**config.mk**
```make
export PLATFORM = asap7
export DESIGN_NAME = sp_ram_clr
export DESIGN_NICKNAME = d
export VERILOG_FILES = /design/src/rtl/sp_ram_pkg.sv /design/src/rtl/sp_ram_clr_seq.sv /design/src/rtl/sp_ram_clr.sv
export SDC_FILE = /design/constraint.sdc
export NUM_CORES = 1
export LEC_CHECK = 0
export BUFFER_PORTS_ARGS = -buffer_cell BUFx3_ASAP7_75t_R
export CORE_MARGIN = 1.2
export CORE_UTILIZATION = 40
export CORNER = BC
export CTS_BUF_LIST = BUFx16f_ASAP7_75t_R
export DETAILED_ROUTE_END_ITERATION = 8
export PLACE_DENSITY_LB_ADDON = 0.3
export SLEW_MARGIN = 20
export SYNTH_ARGS = -nofsm -noshare
export SYNTH_HDL_FRONTEND = slang
export SYNTH_SLANG_ARGS = --single-unit
```
**constraint.sdc**
```tcl
# times in ps, capacitances in fF
create_clock -name clk -period 320 [get_ports clk]
set_input_delay 80 -clock clk [delete_from_list [all_inputs] [get_ports clk]]
set_output_delay 80 -clock clk [all_outputs]
set_load 0.5 [all_outputs]
```
**src/rtl/sp_ram_pkg.sv**
```systemverilog
// Shared types and default parameter values for the clearable single-port RAM.
package sp_ram_pkg;

    typedef enum logic {
        IDLE  = 1'b0,
        CLEAR = 1'b1
    } seq_state_e;

    localparam int DEF_DATA_W   = 8;
    localparam int DEF_ADDR_W   = 5;
    localparam int DEF_RDW_MODE = 0;
    localparam int DEF_OUT_REG  = 0;

endpackage

```
**src/rtl/sp_ram_clr_seq.sv**
```systemverilog
// Clear sequencer: sweeps an up-counter over every address once per clear request.
//
//   state | meaning
//   IDLE  | normal access allowed, counter held at 0
//   CLEAR | one zero-write per cycle to o_cnt, busy asserted
module sp_ram_clr_seq
    import sp_ram_pkg::*;
#(
    parameter int ADDR_W = DEF_ADDR_W
) (
    input  logic              i_clk,
    input  logic              i_rst,
    input  logic              i_clr,
    output logic              o_busy,
    output logic [ADDR_W-1:0] o_cnt
);

    seq_state_e        r_state;
    seq_state_e        w_state_nxt;
    logic [ADDR_W-1:0] r_cnt;
    logic [ADDR_W-1:0] w_cnt_nxt;
    logic              r_busy;

    always_ff @(posedge i_clk or posedge i_rst) begin
        if (i_rst) begin
            r_state <= IDLE;
            r_cnt   <= '0;
            r_busy  <= 1'b0;
        end else begin
            r_state <= w_state_nxt;
            r_cnt   <= w_cnt_nxt;
            r_busy  <= (w_state_nxt == CLEAR);
        end
    end

    always_comb begin
        w_state_nxt = r_state;
        w_cnt_nxt   = r_cnt;
        case (r_state)
            IDLE: begin
                w_cnt_nxt = '0;
                if (i_clr) w_state_nxt = CLEAR;
            end
            CLEAR: begin
                // Wraps back to 0 on the last address, ready for the next sweep.
                w_cnt_nxt = r_cnt + 1'b1;
                if (r_cnt == {ADDR_W{1'b1}}) w_state_nxt = IDLE;
            end
            default: w_state_nxt = IDLE;
        endcase
    end

    assign o_busy = r_busy;
    assign o_cnt  = r_cnt;

endmodule

```
**src/rtl/sp_ram_clr.sv**
```systemverilog
// Single-port RAM with byte-enabled writes, selectable read-during-write behaviour,
// optional output register and a full-array clear sweep.
module sp_ram_clr
    import sp_ram_pkg::*;
#(
    parameter int DATA_W   = DEF_DATA_W,
    parameter int ADDR_W   = DEF_ADDR_W,
    parameter int RDW_MODE = DEF_RDW_MODE,
    parameter int OUT_REG  = DEF_OUT_REG
) (
    input  logic                clk,
    input  logic                rst,
    input  logic                en,
    input  logic                we,
    input  logic [DATA_W/8-1:0] be,
    input  logic [ADDR_W-1:0]   addr,
    input  logic [DATA_W-1:0]   din,
    input  logic                clr,
    output logic [DATA_W-1:0]   dout,
    output logic                dout_valid,
    output logic                busy
);

    localparam int DEPTH = 2 ** ADDR_W;
    localparam int NB    = DATA_W / 8;

    logic [DATA_W-1:0] r_mem [DEPTH];
    logic [DATA_W-1:0] r_dout;
    logic              r_valid;

    logic              w_busy;
    logic [ADDR_W-1:0] w_clr_addr;
    logic              w_accept;
    logic [DATA_W-1:0] w_old;
    logic [DATA_W-1:0] w_merged;
    logic [DATA_W-1:0] w_rd;

    sp_ram_clr_seq #(
        .ADDR_W (ADDR_W)
    ) u_seq (
        .i_clk  (clk),
        .i_rst  (rst),
        .i_clr  (clr),
        .o_busy (w_busy),
        .o_cnt  (w_clr_addr)
    );

    // No access may slip into the array while reset is held.
    assign w_accept = en & ~w_busy & ~rst;
    assign w_old    = r_mem[addr];

    always_comb begin
        w_merged = w_old;
        for (int i = 0; i < NB; i++) begin
            if (be[i]) w_merged[8*i +: 8] = din[8*i +: 8];
        end
    end

    assign w_rd = (RDW_MODE == 1 && we) ? w_merged : w_old;

    always_ff @(posedge clk) begin
        if (w_busy) begin
            r_mem[w_clr_addr] <= '0;
        end else if (w_accept && we) begin
            r_mem[addr] <= w_merged;
        end
    end

    generate
        if (OUT_REG == 1) begin : g_out_reg
            logic [DATA_W-1:0] r_pipe;
            logic              r_pipe_vld;

            // Stage 1 is captured at accept time, so a sweep starting behind it cannot alter it.
            always_ff @(posedge clk or posedge rst) begin
                if (rst) begin
                    r_pipe     <= '0;
                    r_pipe_vld <= 1'b0;
                    r_dout     <= '0;
                    r_valid    <= 1'b0;
                end else begin
                    r_pipe_vld <= w_accept;
                    if (w_accept) r_pipe <= w_rd;
                    r_valid <= r_pipe_vld;
                    if (r_pipe_vld) r_dout <= r_pipe;
                end
            end
        end else begin : g_out_direct
            always_ff @(posedge clk or posedge rst) begin
                if (rst) begin
                    r_dout  <= '0;
                    r_valid <= 1'b0;
                end else begin
                    r_valid <= w_accept;
                    if (w_accept) r_dout <= w_rd;
                end
            end
        end
    endgenerate

    assign dout       = r_dout;
    assign dout_valid = r_valid;
    assign busy       = w_busy;

endmodule

```
# Word level (Yosys, flattened, before mapping)
# Memories as Yosys holds them, arrays and structs flattened.
# Index checks and enable logic that the tools add are counted.
[word_totals]
reg_bits = 15
ram_bits = 256
input_bits = 19
output_inout_bits = 10
wordCells = 26
memories = 1
[classes]
addsub = 1
n_eq_ne = 1
mux = 13
n_bitwise = 4
reduce_logical = 2
[mem_list]
columns = ["memory", "words", "width", "rd", "rd_ports_with_merged_regs", "write_ports", "line_no", "rtl"]
rows = [
  ["r_mem", 32, 8, 1, 0, 1, "sp_ram_clr.sv:27", "logic [DATA_W-1:0] r_mem [DEPTH];"],
]
[ops]
columns = ["op", "n"]
rows = [
  ["$mux 8", 2],
  ["$pmux 5 s2", 1],
  ["$mux 1", 8],
  ["$reduce_or 8->1", 1],
  ["$add 5x1->5 const B", 1],
  ["$eq 5x5->1 const B", 1],
  ["$mux 5", 1],
  ["$and 1x1->1", 2],
  ["$not 1->1", 2],
  ["$pmux 1 s2", 1],
  ["$logic_and 1x1->1", 1],
]

# Logic depth before layout (Yosys ltp)
# Gate-level depths: netlist (run 1).
[logic_depth]
ltp_word = 9
ltp_mapped = 11

# Modules after synthesis
# Synthesis (run 1) repeated with hierarchy kept, for this count alone.
[hier_totals]
cells_unflattened = 1641
area_unflattened_um2 = 206.249
[by_module_without_submodules]
columns = ["module", "instances", "cells_per_inst", "area_per_inst_um2"]
rows = [
  ["sp_ram_clr", 1, 1614, 202.283],
  ["sp_ram_clr_seq", 1, 27, 3.966],
]

# Least setup slack after synthesis (run 1)
# No wires, ideal clock.
[synth_path]
path_type = "input -> register"
from = "input rst"
to = "memory r_mem[2][3] (netlist name)"
setup_ps = 15.1
arrival_ps = 280.5
required_ps = 304.9
path_slack_ps = 24.4
stages = 9
path_buffers = 4
cell_sequence = "BUFx3 INVx2 AND3x1 BUFx2 OAI21x1 BUFx3 BUFx3 AOI21x1 OA21x2"
[synth_via]
elab_chain_len = 8
elab_cells_between_ends = 10
[synth_lines]
columns = ["item", "line_no", "rtl"]
rows = [
  ["from (decl)", "sp_ram_clr.sv:12", "input logic rst,"],
  ["$not 1->1 (*)", "sp_ram_clr.sv:49", "assign w_accept = en & ~w_busy & ~rst;"],
  ["$and 1x1->1 (*)", "sp_ram_clr.sv:49", ""],
  ["$logic_and 1x1->1 (*)", "sp_ram_clr.sv:64", "end else if (w_accept && we) begin"],
  ["$mux 1 (*)", "sp_ram_clr.sv:64", ""],
  ["$mux 1 (*)", "sp_ram_clr.sv:62", "if (w_busy) begin"],
  ["$mux 1 (implied by the code) (*)", "sp_ram_clr.sv:65", "r_mem[addr] <= w_merged;"],
  ["$reduce_or 8->1 (no source line)", "n/a", ""],
  ["$mux 8 (no source line) (tied with other cells)", "n/a", ""],
  ["to (decl)", "sp_ram_clr.sv:27", ""],
]
# Every way passes the cells marked *; elsewhere a longest branch is shown, timed or not.

==> flow_summary.ini, run 1 <==
[status]
outcome = complete, no violations

[synthesis]
syn_inst = 1614
synth-compound-area-share_pct = 26.1
yosys.area_share.simple_pct = 25.0
synth_comb_area_leader = compound AO/OA/AOI/OAI gates
synth-adder-area-share_pct = 0
syn_avg_cell_area_um2 = 0.128
synthArstFlopShare_pct = 5.54
syn-cell-area_um2 = 207
synthXorXnorAreaFrac_pct = 0.155
ys_types = 40
ys_seq_area_share_pct = 38.8
ys_ff_latch = 271
yosysWarnings = 1
ys.flop_type = DFFHQNx1

[worst_setup_path]
crit-reg2reg-launch = u_seq.r_state$_DFF_PP0_
crit_fanout = 16
cpPeakStageDelay_ps = 65
criticalPathCategory = reg -> reg
startpoint_type = register
end_kind = register
cp_common_cell = AND3x1
crit_required_ps = 369
crit_start = u_seq.r_state$_DFF_PP0_
cp_slowest_cell = DFFASRHQNx1
arrival_ps = 338
crit_path_cell_trace = AND2x2, AND3x1, OAI21x1, AND3x1, BUFx6f, NOR2x1, AO21x2

[clocking]
post-cts-setup-buffers = 0
clock_path_buffers = 3
numClockSinks = 271
cts_resized = 0
cts.clk_slew.worst_paths_ps = 14
cts_max_level = 1
cts_tree = built
cts_hold_buffers = 0
cts_root_buf = BUFx16f
insertion_delay_ps = 58
cts_buffers = 16

[floorplanning]
core_um2 = 508
die_area_um2 = 633
initial_core_util_pct = 40.8
rows = 83
die_h_um = 25.2
chipWidth_um = 25.2
io-pin-count = 29

[route]
wl_mm = 4.74
first_pass_iters = 6
wl_per_cell_um = 2.63
drtAntennaViolNets = 0
via_per_inst = 7.94
vias = 14306
drc = 0
drt-initial-drc-count = 382

[power]
power_uw = 4610
p_leak_uw = 0.151
ir_drop_v = 0.00781
p_per_area_mw_per_mm2 = 21100

[placement]
hpwl_mm = 3.34
placedInstanceArea_um2 = 212
numPortBuffers = 28
globalplace.congestion = 0.566

[sta]
fin_skew_ps = 8.03
rsz0062_at_grt = false
tightest_slew_ps = 97.9
hold_viol = 0
setup_viol = 0
period_minus_slack_ps = 289
final_max_slew_viol_count = 0
relSlewSlack_pct = 69.4
whs_ps = 35.5
fmax_ghz = 3.46
fin_crit_sh_pct = 90.3
fin_setup_tns_ps = 0

[global_route]
grtUsagem2_pct = 21.9
grt_usage_pct = 8.79
grt_pass1_vias = 12548
top_usage_layer = M2
grt_use_m3_pct = 18.0
use_m4_pct = 1.74
grt_pass1_wl_mm = 7.13
grt_max_degree = 45
grt.overflow.total = 0

[final_layout]
final_util_pct = 43.1
final_nets = 1645
fin_area_um2 = 219
areaGrowthSynthToFinish_pct = 5.61
n_antenna_cell = 0
drive_gt1_share_pct = 40.2

[min_path]
hold_class = in -> reg
worstHoldStart = clr

[run]
cap_violations = 0
-- kinds of logic after synthesis --
kind of cell,count (synthesis)
AOI/OAI and AO/OA,483
xor gates and xnor gates,2
buffers and inverters,278
DFF,271
other,1
and+or+nand+nor,579
-- critical path: cells and delay by family (launching register included) --
family          cells  cell delay [ps]
compound gates      2               72
buf+inv             1               17
flops               1               65
simple gates        4              113
-- area by class of cell --
| cell class | count | area (um2) |
|---|---|---|
| inverters | 143 | 6.30 |
| clock buffers | 21 | 6.74 |
| multi-input cells | 1064 | 106 |
| clock inverters | 6 | 0.496 |
| well taps | 166 | 4.84 |
| tie cells | 15 | 0.656 |
| fillers | 2450 | 289 |
| flip-flops and latches | 271 | 80.3 |
| repair buffers | 115 | 13.2 |
-- layout by cell type, fill, tap and decap left out, types with 2 or more instances in the layout --
| cell type | netlist | routed |
|---|---|---|
| INVx1 | 141 | 141 |
| NOR2x1 | 162 | 162 |
| OR4x1 | 12 | 12 |
| OA211x2 | 120 | 120 |
| TIEHIx1 | 1 | 15 |
| INVx3 | 1 | 2 |
| NOR2x2 | 4 | 4 |
| DFFASRHQNx1 | 15 | 15 |
| BUFx6f | 26 | 48 |
| AND3x1 | 28 | 28 |
| AND4x1 | 15 | 15 |
| OA31x2 | 9 | 9 |
| AO22x1 | 2 | 2 |
| OA221x2 | 2 | 2 |
| OAI21x1 | 10 | 10 |
| NAND2x2 | 4 | 4 |
| AOI21x1 | 29 | 29 |
| DFFHQNx1 | 256 | 256 |
| NAND2x1 | 149 | 149 |
| BUFx3 | 36 | 65 |
| OR3x1 | 85 | 85 |
| AO31x2 | 5 | 5 |
| AO21x2 | 180 | 180 |
| OA21x2 | 55 | 55 |
| INVx2 | 1 | 4 |
| OR2x2 | 13 | 13 |
| AO222x2 | 6 | 6 |
| BUFx16f | 0 | 21 |
| AO21x1 | 49 | 49 |
| OR5x1 | 9 | 9 |
| AND2x2 | 96 | 96 |
| AO33x2 | 14 | 14 |
-- power by group --
| part | total [uW] | switching, uW | internal [uW] |
|---|---|---|---|
| combinational | 1580 | 786 | 789 |
| clock | 1100 | 494 | 608 |
| sequential | 1940 | 199 | 1740 |
-- flip-flops by register name, indices dropped and copies added (netlist names) --
name / cells
r_mem: 256
u_seq.r_state: 1
dout_valid: 1
u_seq.o_cnt: 5
dout: 8
-- cell usage after synthesis, drive strengths merged, types with 5 or more instances --
| cell | number | area share (%) |
|---|---|---|
| AND2 | 97 | 4.1 |
| AND3 | 28 | 1.2 |
| AND4 | 16 | 0.79 |
| AO21 | 229 | 11 |
| AO222 | 6 | 0.51 |
| AO31 | 5 | 0.56 |
| AO33 | 14 | 0.98 |
| AOI21 | 29 | 1.6 |
| BUF | 135 | 6.9 |
| DFFASRHQN | 15 | 2.7 |
| DFFHQN | 256 | 36 |
| INV | 143 | 3.0 |
| NAND2 | 153 | 6.6 |
| NOR2 | 166 | 7.1 |
| OA21 | 55 | 2.7 |
| OA211 | 120 | 6.8 |
| OA31 | 9 | 0.95 |
| OAI21 | 10 | 0.56 |
| OR2 | 13 | 0.55 |
| OR3 | 85 | 3.6 |
| OR4 | 12 | 0.59 |
| OR5 | 9 | 0.51 |
-- stage by stage --
step | setup WS (ps) | std cells
floorplan | 24.4 | 1628
global placement | 4.34 | 1774
detailed placement | 4.22 | 1774
CTS | 34.3 | 1801
global route | 20.5 | 1801
finish | 31.1 | 1801
-- worst paths after layout --
check	to	slack (ps)	cells after the start
hold reg to reg	r_mem[24][3]$_DFFE_PP_	47	2
setup reg to reg	r_mem[21][6]$_DFFE_PP_	31	7
max in group asynchronous	dout[6]$_DFFE_PP0P_	235	3
setup / recovery	r_mem[21][6]$_DFFE_PP_	31	7
hold / removal	u_seq.r_state$_DFF_PP0_	36	2
min in group asynchronous	u_seq.o_cnt[4]$_DFF_PP0_	37	2
-- layer usage --
layer	wire [um]	up-vias	share of wire, %
M4	458	48	9.7
M7	0	-	0
M6	0	0	0
M1	-	5460	-
M3	2300	799	48
M5	44	0	0.93
M2	1940	7999	41
No activity file was read; power rests on OpenSTA's default activity.
==> inputs of run 2 (changes only) <==
--- a/config.mk
+++ b/config.mk
@@ -11,7 +11,6 @@
 export CORNER = BC
 export CTS_BUF_LIST = BUFx16f_ASAP7_75t_R
 export DETAILED_ROUTE_END_ITERATION = 8
-export PLACE_DENSITY_LB_ADDON = 0.3
 export SLEW_MARGIN = 20
 export SYNTH_ARGS = -nofsm -noshare
 export SYNTH_HDL_FRONTEND = slang
==> run 2 against run 1 <==
Design area up 0.71%. Clock power down 5%. Register-to-register slack better by 8 ps. Final cell count grew 1.1%. First-iteration DRC count decreased by 0.26%. Via count about the same. Critical path type unchanged.
==> flow_summary.ini, run 2 (synthesis results as in run 1) <==
[status]
outcome = complete, no violations

[final_layout]
largest_reg_flops = 256
instances_no_fill = 1820
final_cell_mix = DFFHQNx1 (256), AO21x2 (180), NOR2x1 (162)
final_common_cell = DFFHQNx1
drive_gt1_share_pct = 40.9
final_nets = 1663
n_antenna_cell = 0
top_register = r_mem
nFillCells = 2529
areaGrowthSynthToFinish_pct = 6.37
final_util_pct = 43.4

[floorplanning]
die_h_um = 25.2
die_area_um2 = 633
core_um2 = 508
io-pin-count = 29
chipWidth_um = 25.2
initial_core_util_pct = 40.8
rows = 83

[power]
p_per_area_mw_per_mm2 = 20800
power_uw = 4590
p_leak_uw = 0.153
ir_drop_v = 0.00719

[clocking]
cts_resized = 0
cts_hold_buffers = 0
cts_tree = built
numClockSinks = 271
cts_root_buf = BUFx16f
cts_max_level = 1
cts_buffers = 16
clock_path_buffers = 3
cts.clk_slew.worst_paths_ps = 17
post-cts-setup-buffers = 0
insertion_delay_ps = 58

[sta]
fin_crit_sh_pct = 87.9
hold_viol = 0
fin_skew_ps = 7.70
final_max_slew_viol_count = 0
setup_viol = 0
period_minus_slack_ps = 281
rsz0062_at_grt = false
fmax_ghz = 3.56
tightest_slew_ps = 96.2
fin_setup_tns_ps = 0
relSlewSlack_pct = 70.0

[min_path]
hold_class = in -> async

[placement]
hpwl_mm = 3.41
globalplace.congestion = 0.580
numPortBuffers = 28
dp.cells = 1792

[route]
wl_mm = 4.81
wl_m3_mm = 2.31
drtAntennaViolNets = 0
via_per_inst = 7.85
wl_per_cell_um = 2.64
vias = 14292
first_pass_iters = 4
drc = 0
drt-initial-drc-count = 381
drt-m2-wl_mm = 2.02
wl_m4_um = 416

[worst_setup_path]
arrival_ps = 330
startpoint_type = register
criticalPathCategory = reg -> reg
crit_fanout = 15
end_kind = register
crit_required_ps = 369

[global_route]
grt_pass1_vias = 12666
grt.overflow.total = 0
grt_max_degree = 33
grt_usage_pct = 8.95
grt_pass1_wl_mm = 7.25

[run]
cap_violations = 0
## run 2: changes by cell type in the layout (fill, tap and decap cells not counted)
cell and change:
BUFx6f +10, BUFx16f -2, CKINVDCx5p33 +1, INVx1 +1, INVx8 -1, BUFx3 +9, BUFx24 -1, INVx5 +1
INVx3 +1
## run 2: layer usage
| metal | up-vias | part of all wire [%] | GRT usage [%] |
|---|---|---|---|
| M7 | - | 0 | 0 |
| M6 | 0 | 0 | 0 |
| M5 | 0 | 1.1 | 1.13 |
| M4 | 40 | 8.7 | 1.48 |
| M3 | 717 | 48 | 18.0 |
| M2 | 8038 | 42 | 22.7 |
| M1 | 5497 | - | - |
## run 2: worst paths after layout
path                                            end  slack (ps)                     from  cells past startpoint
max                          r_mem[27][0]$_DFFE_PP_          39  u_seq.r_state$_DFF_PP0_                      7
min                        u_seq.o_cnt[4]$_DFF_PP0_          34                      rst                      2
max reg2reg                  r_mem[27][0]$_DFFE_PP_          39  u_seq.r_state$_DFF_PP0_                      7
min reg2reg                  r_mem[24][3]$_DFFE_PP_          47   r_mem[24][3]$_DFFE_PP_                      2
max in group asynchronous       dout[1]$_DFFE_PP0P_         239                      rst                      3
min in group clk            u_seq.r_state$_DFF_PP0_          35                      clr                      2
## run 2: per-stage QoR
stage	setup WS (ps)	area, um2	hold slack, ps
final	38.7	220	33.7
after floorplan	24.4	208	45.5
after CTS	44.7	220	30.5
after global placement	4.54	214	46.8
after global routing	28.9	220	31.2
after detailed placement	3.89	214	46.7
## run 2: report_power, final
group | switching, uW | total [uW] | internal, uW
combinational | 799 | 1600 | 803
sequential | 202 | 1940 | 1740
clock | 490 | 1050 | 556
total | 1490 | 4590 | 3100
## run 2: area by class of cell
class                           instances  area [um2]  area share (%)
Multi-Input combinational cell       1064         106            48.2
Sequential cell                       271        80.3            36.4
Timing Repair Buffer                  133        15.0            6.82
Inverter                              143        6.30            2.86
Clock buffer                           19        6.09            2.76
Tap cell                              166        4.84            2.20
Clock inverter                          9       0.889           0.403
Tie cell                               15       0.656           0.298
## run 2: worst max-delay path, stage by stage (launching register included)
cell	delay (ps)
DFFASRHQNx1	66
AND2x2	35
AND3x1	29
OAI21x1	44
AND3x1	38
BUFx6f	21
NOR2x1	10
AO21x2	19
==> inputs of run 3 (changes only) <==
==> constraint.sdc (replaced) <==
# times in ps, capacitances in fF
create_clock -name clk -period 320 [get_ports clk]
set_input_delay 16 -clock clk [delete_from_list [all_inputs] [get_ports clk]]
set_output_delay 16 -clock clk [all_outputs]
set_load 0.5 [all_outputs]
==> run 3 against run 2 <==
Final cell count down 2.5%. First-iteration DRC count down 7.3%. Wire length down 5.4%. Via count down 2.1%. Non-clock buffer count down 44. Sequential cell count unchanged. Setup slack worse by 17 ps. Largest cell class unchanged. Largest power group unchanged.
==> flow_summary.ini, run 3 (synthesis results as in run 1) <==
[status]
outcome = complete, no violations

[sta]
tightest_slew_ps = 107
fmax_ghz = 3.36
rsz0062_at_grt = false
final_max_slew_viol_count = 0
fin_crit_sh_pct = 93.1
period_minus_slack_ps = 298
fin_setup_tns_ps = 0
fin_skew_ps = 7.28
setup_viol = 0
whs_ps = 3.93
hold_viol = 0
relSlewSlack_pct = 66.6

[floorplanning]
initial_core_util_pct = 40.8
chipWidth_um = 25.2
rows = 83
io-pin-count = 29
core_um2 = 508
die_area_um2 = 633
die_h_um = 25.2

[worst_setup_path]
startpoint_type = register
arrival_ps = 348
criticalPathCategory = reg -> reg
crit_required_ps = 370
end_kind = register
crit_fanout = 16

[placement]
globalplace.congestion = 0.569
numPortBuffers = 28
hpwl_mm = 3.05

[clocking]
cts_tree = built
cts_max_level = 1
clock_path_buffers = 3
insertion_delay_ps = 58
cts.clk_slew.worst_paths_ps = 21
numClockSinks = 271
cts_root_buf = BUFx16f
cts_buffers = 16
post-cts-setup-buffers = 0
cts_hold_buffers = 6
cts_resized = 0

[route]
drc = 0
via_per_inst = 7.89
wl_mm = 4.55
wl_per_cell_um = 2.56
wl_m4_um = 400
drt-initial-drc-count = 353
drtAntennaViolNets = 0
vias = 13993
first_pass_iters = 4
wl_m3_mm = 2.08
drt-m2-wl_mm = 2.01

[power]
power_uw = 4420
ir_drop_v = 0.00618
p_leak_uw = 0.144
p_per_area_mw_per_mm2 = 20700

[run]
cap_violations = 0

[final_layout]
final_common_cell = DFFHQNx1
n_antenna_cell = 0
final_cell_mix = DFFHQNx1 (256), AO21x2 (180), NOR2x1 (162)
areaGrowthSynthToFinish_pct = 2.87
drive_gt1_share_pct = 38.9
top_register = r_mem
largest_reg_flops = 256
final_nets = 1619

[global_route]
grt_max_degree = 62
grt.overflow.total = 0
grt_pass1_wl_mm = 6.83
grt_pass1_vias = 12053
grt_usage_pct = 8.34

[min_path]
hold_class = in -> reg
-- run 3: where the power goes --
part	internal, uW	switching (uW)
Sequential	1740	199
Combinational	732	778
Clock	498	475
Total	2970	1450
-- run 3: through the flow --
step | setup WS, ps | area (um2) | cells | util, %
2_1_floorplan | 78.8 | 208 | 1628 | -
3_3_place_gp | 34.4 | 207 | 1742 | 40.6
3_5_place_dp | 29.4 | 207 | 1742 | 40.6
4_1_cts | 31.3 | 213 | 1774 | 42.0
5_1_grt | 19.7 | 213 | 1774 | 42.0
6_report | 22.0 | 213 | 1774 | 42.0
-- run 3: worst max-delay path: stages, from the launching register on --
cell,delay [ps]
DFFASRHQNx1,66
AND2x2,35
AND3x1,40
OAI21x1,58
AND3x1,24
BUFx3,24
NOR2x1,11
AO21x2,19
-- run 3: metal layers --
layer  track usage, %  vias to the layer above  share of wire [%]
M5               1.06                        0                1.2
M6                  0                        0                  0
M2               21.6                     7779                 44
M3               16.2                      758                 46
M7                  0                        -                  0
M1                  -                     5407                  -
M4               1.65                       49                8.8
-- run 3: final timing paths --
| path | end | from | depth (start not counted) | slack, ps |
|---|---|---|---|---|
| worst max-delay path | r_mem[23][0]$_DFFE_PP_ | u_seq.r_state$_DFF_PP0_ | 7 | 22 |
| worst min-delay path | u_seq.r_state$_DFF_PP0_ | clr | 5 | 4 |
| worst max register to register | r_mem[23][0]$_DFFE_PP_ | u_seq.r_state$_DFF_PP0_ | 7 | 22 |
| worst min register to register | r_mem[6][3]$_DFFE_PP_ | r_mem[6][3]$_DFFE_PP_ | 2 | 48 |
| max in group asynchronous | dout[1]$_DFFE_PP0P_ | rst | 4 | 283 |
| min in group asynchronous | u_seq.r_state$_DFF_PP0_ | rst | 4 | 12 |
-- run 3: area by class of cell --
| type | instances | area, um2 |
|---|---|---|
| Timing Repair Buffer | 89 | 8.54 |
| Clock buffer | 17 | 5.45 |
| Tie cell | 15 | 0.656 |
| Multi-Input combinational cell | 1064 | 106 |
| Fill cell | 2480 | 295 |
| Tap cell | 166 | 4.84 |
| Clock inverter | 9 | 0.787 |
| Sequential cell | 271 | 80.3 |
| Inverter | 143 | 6.30 |
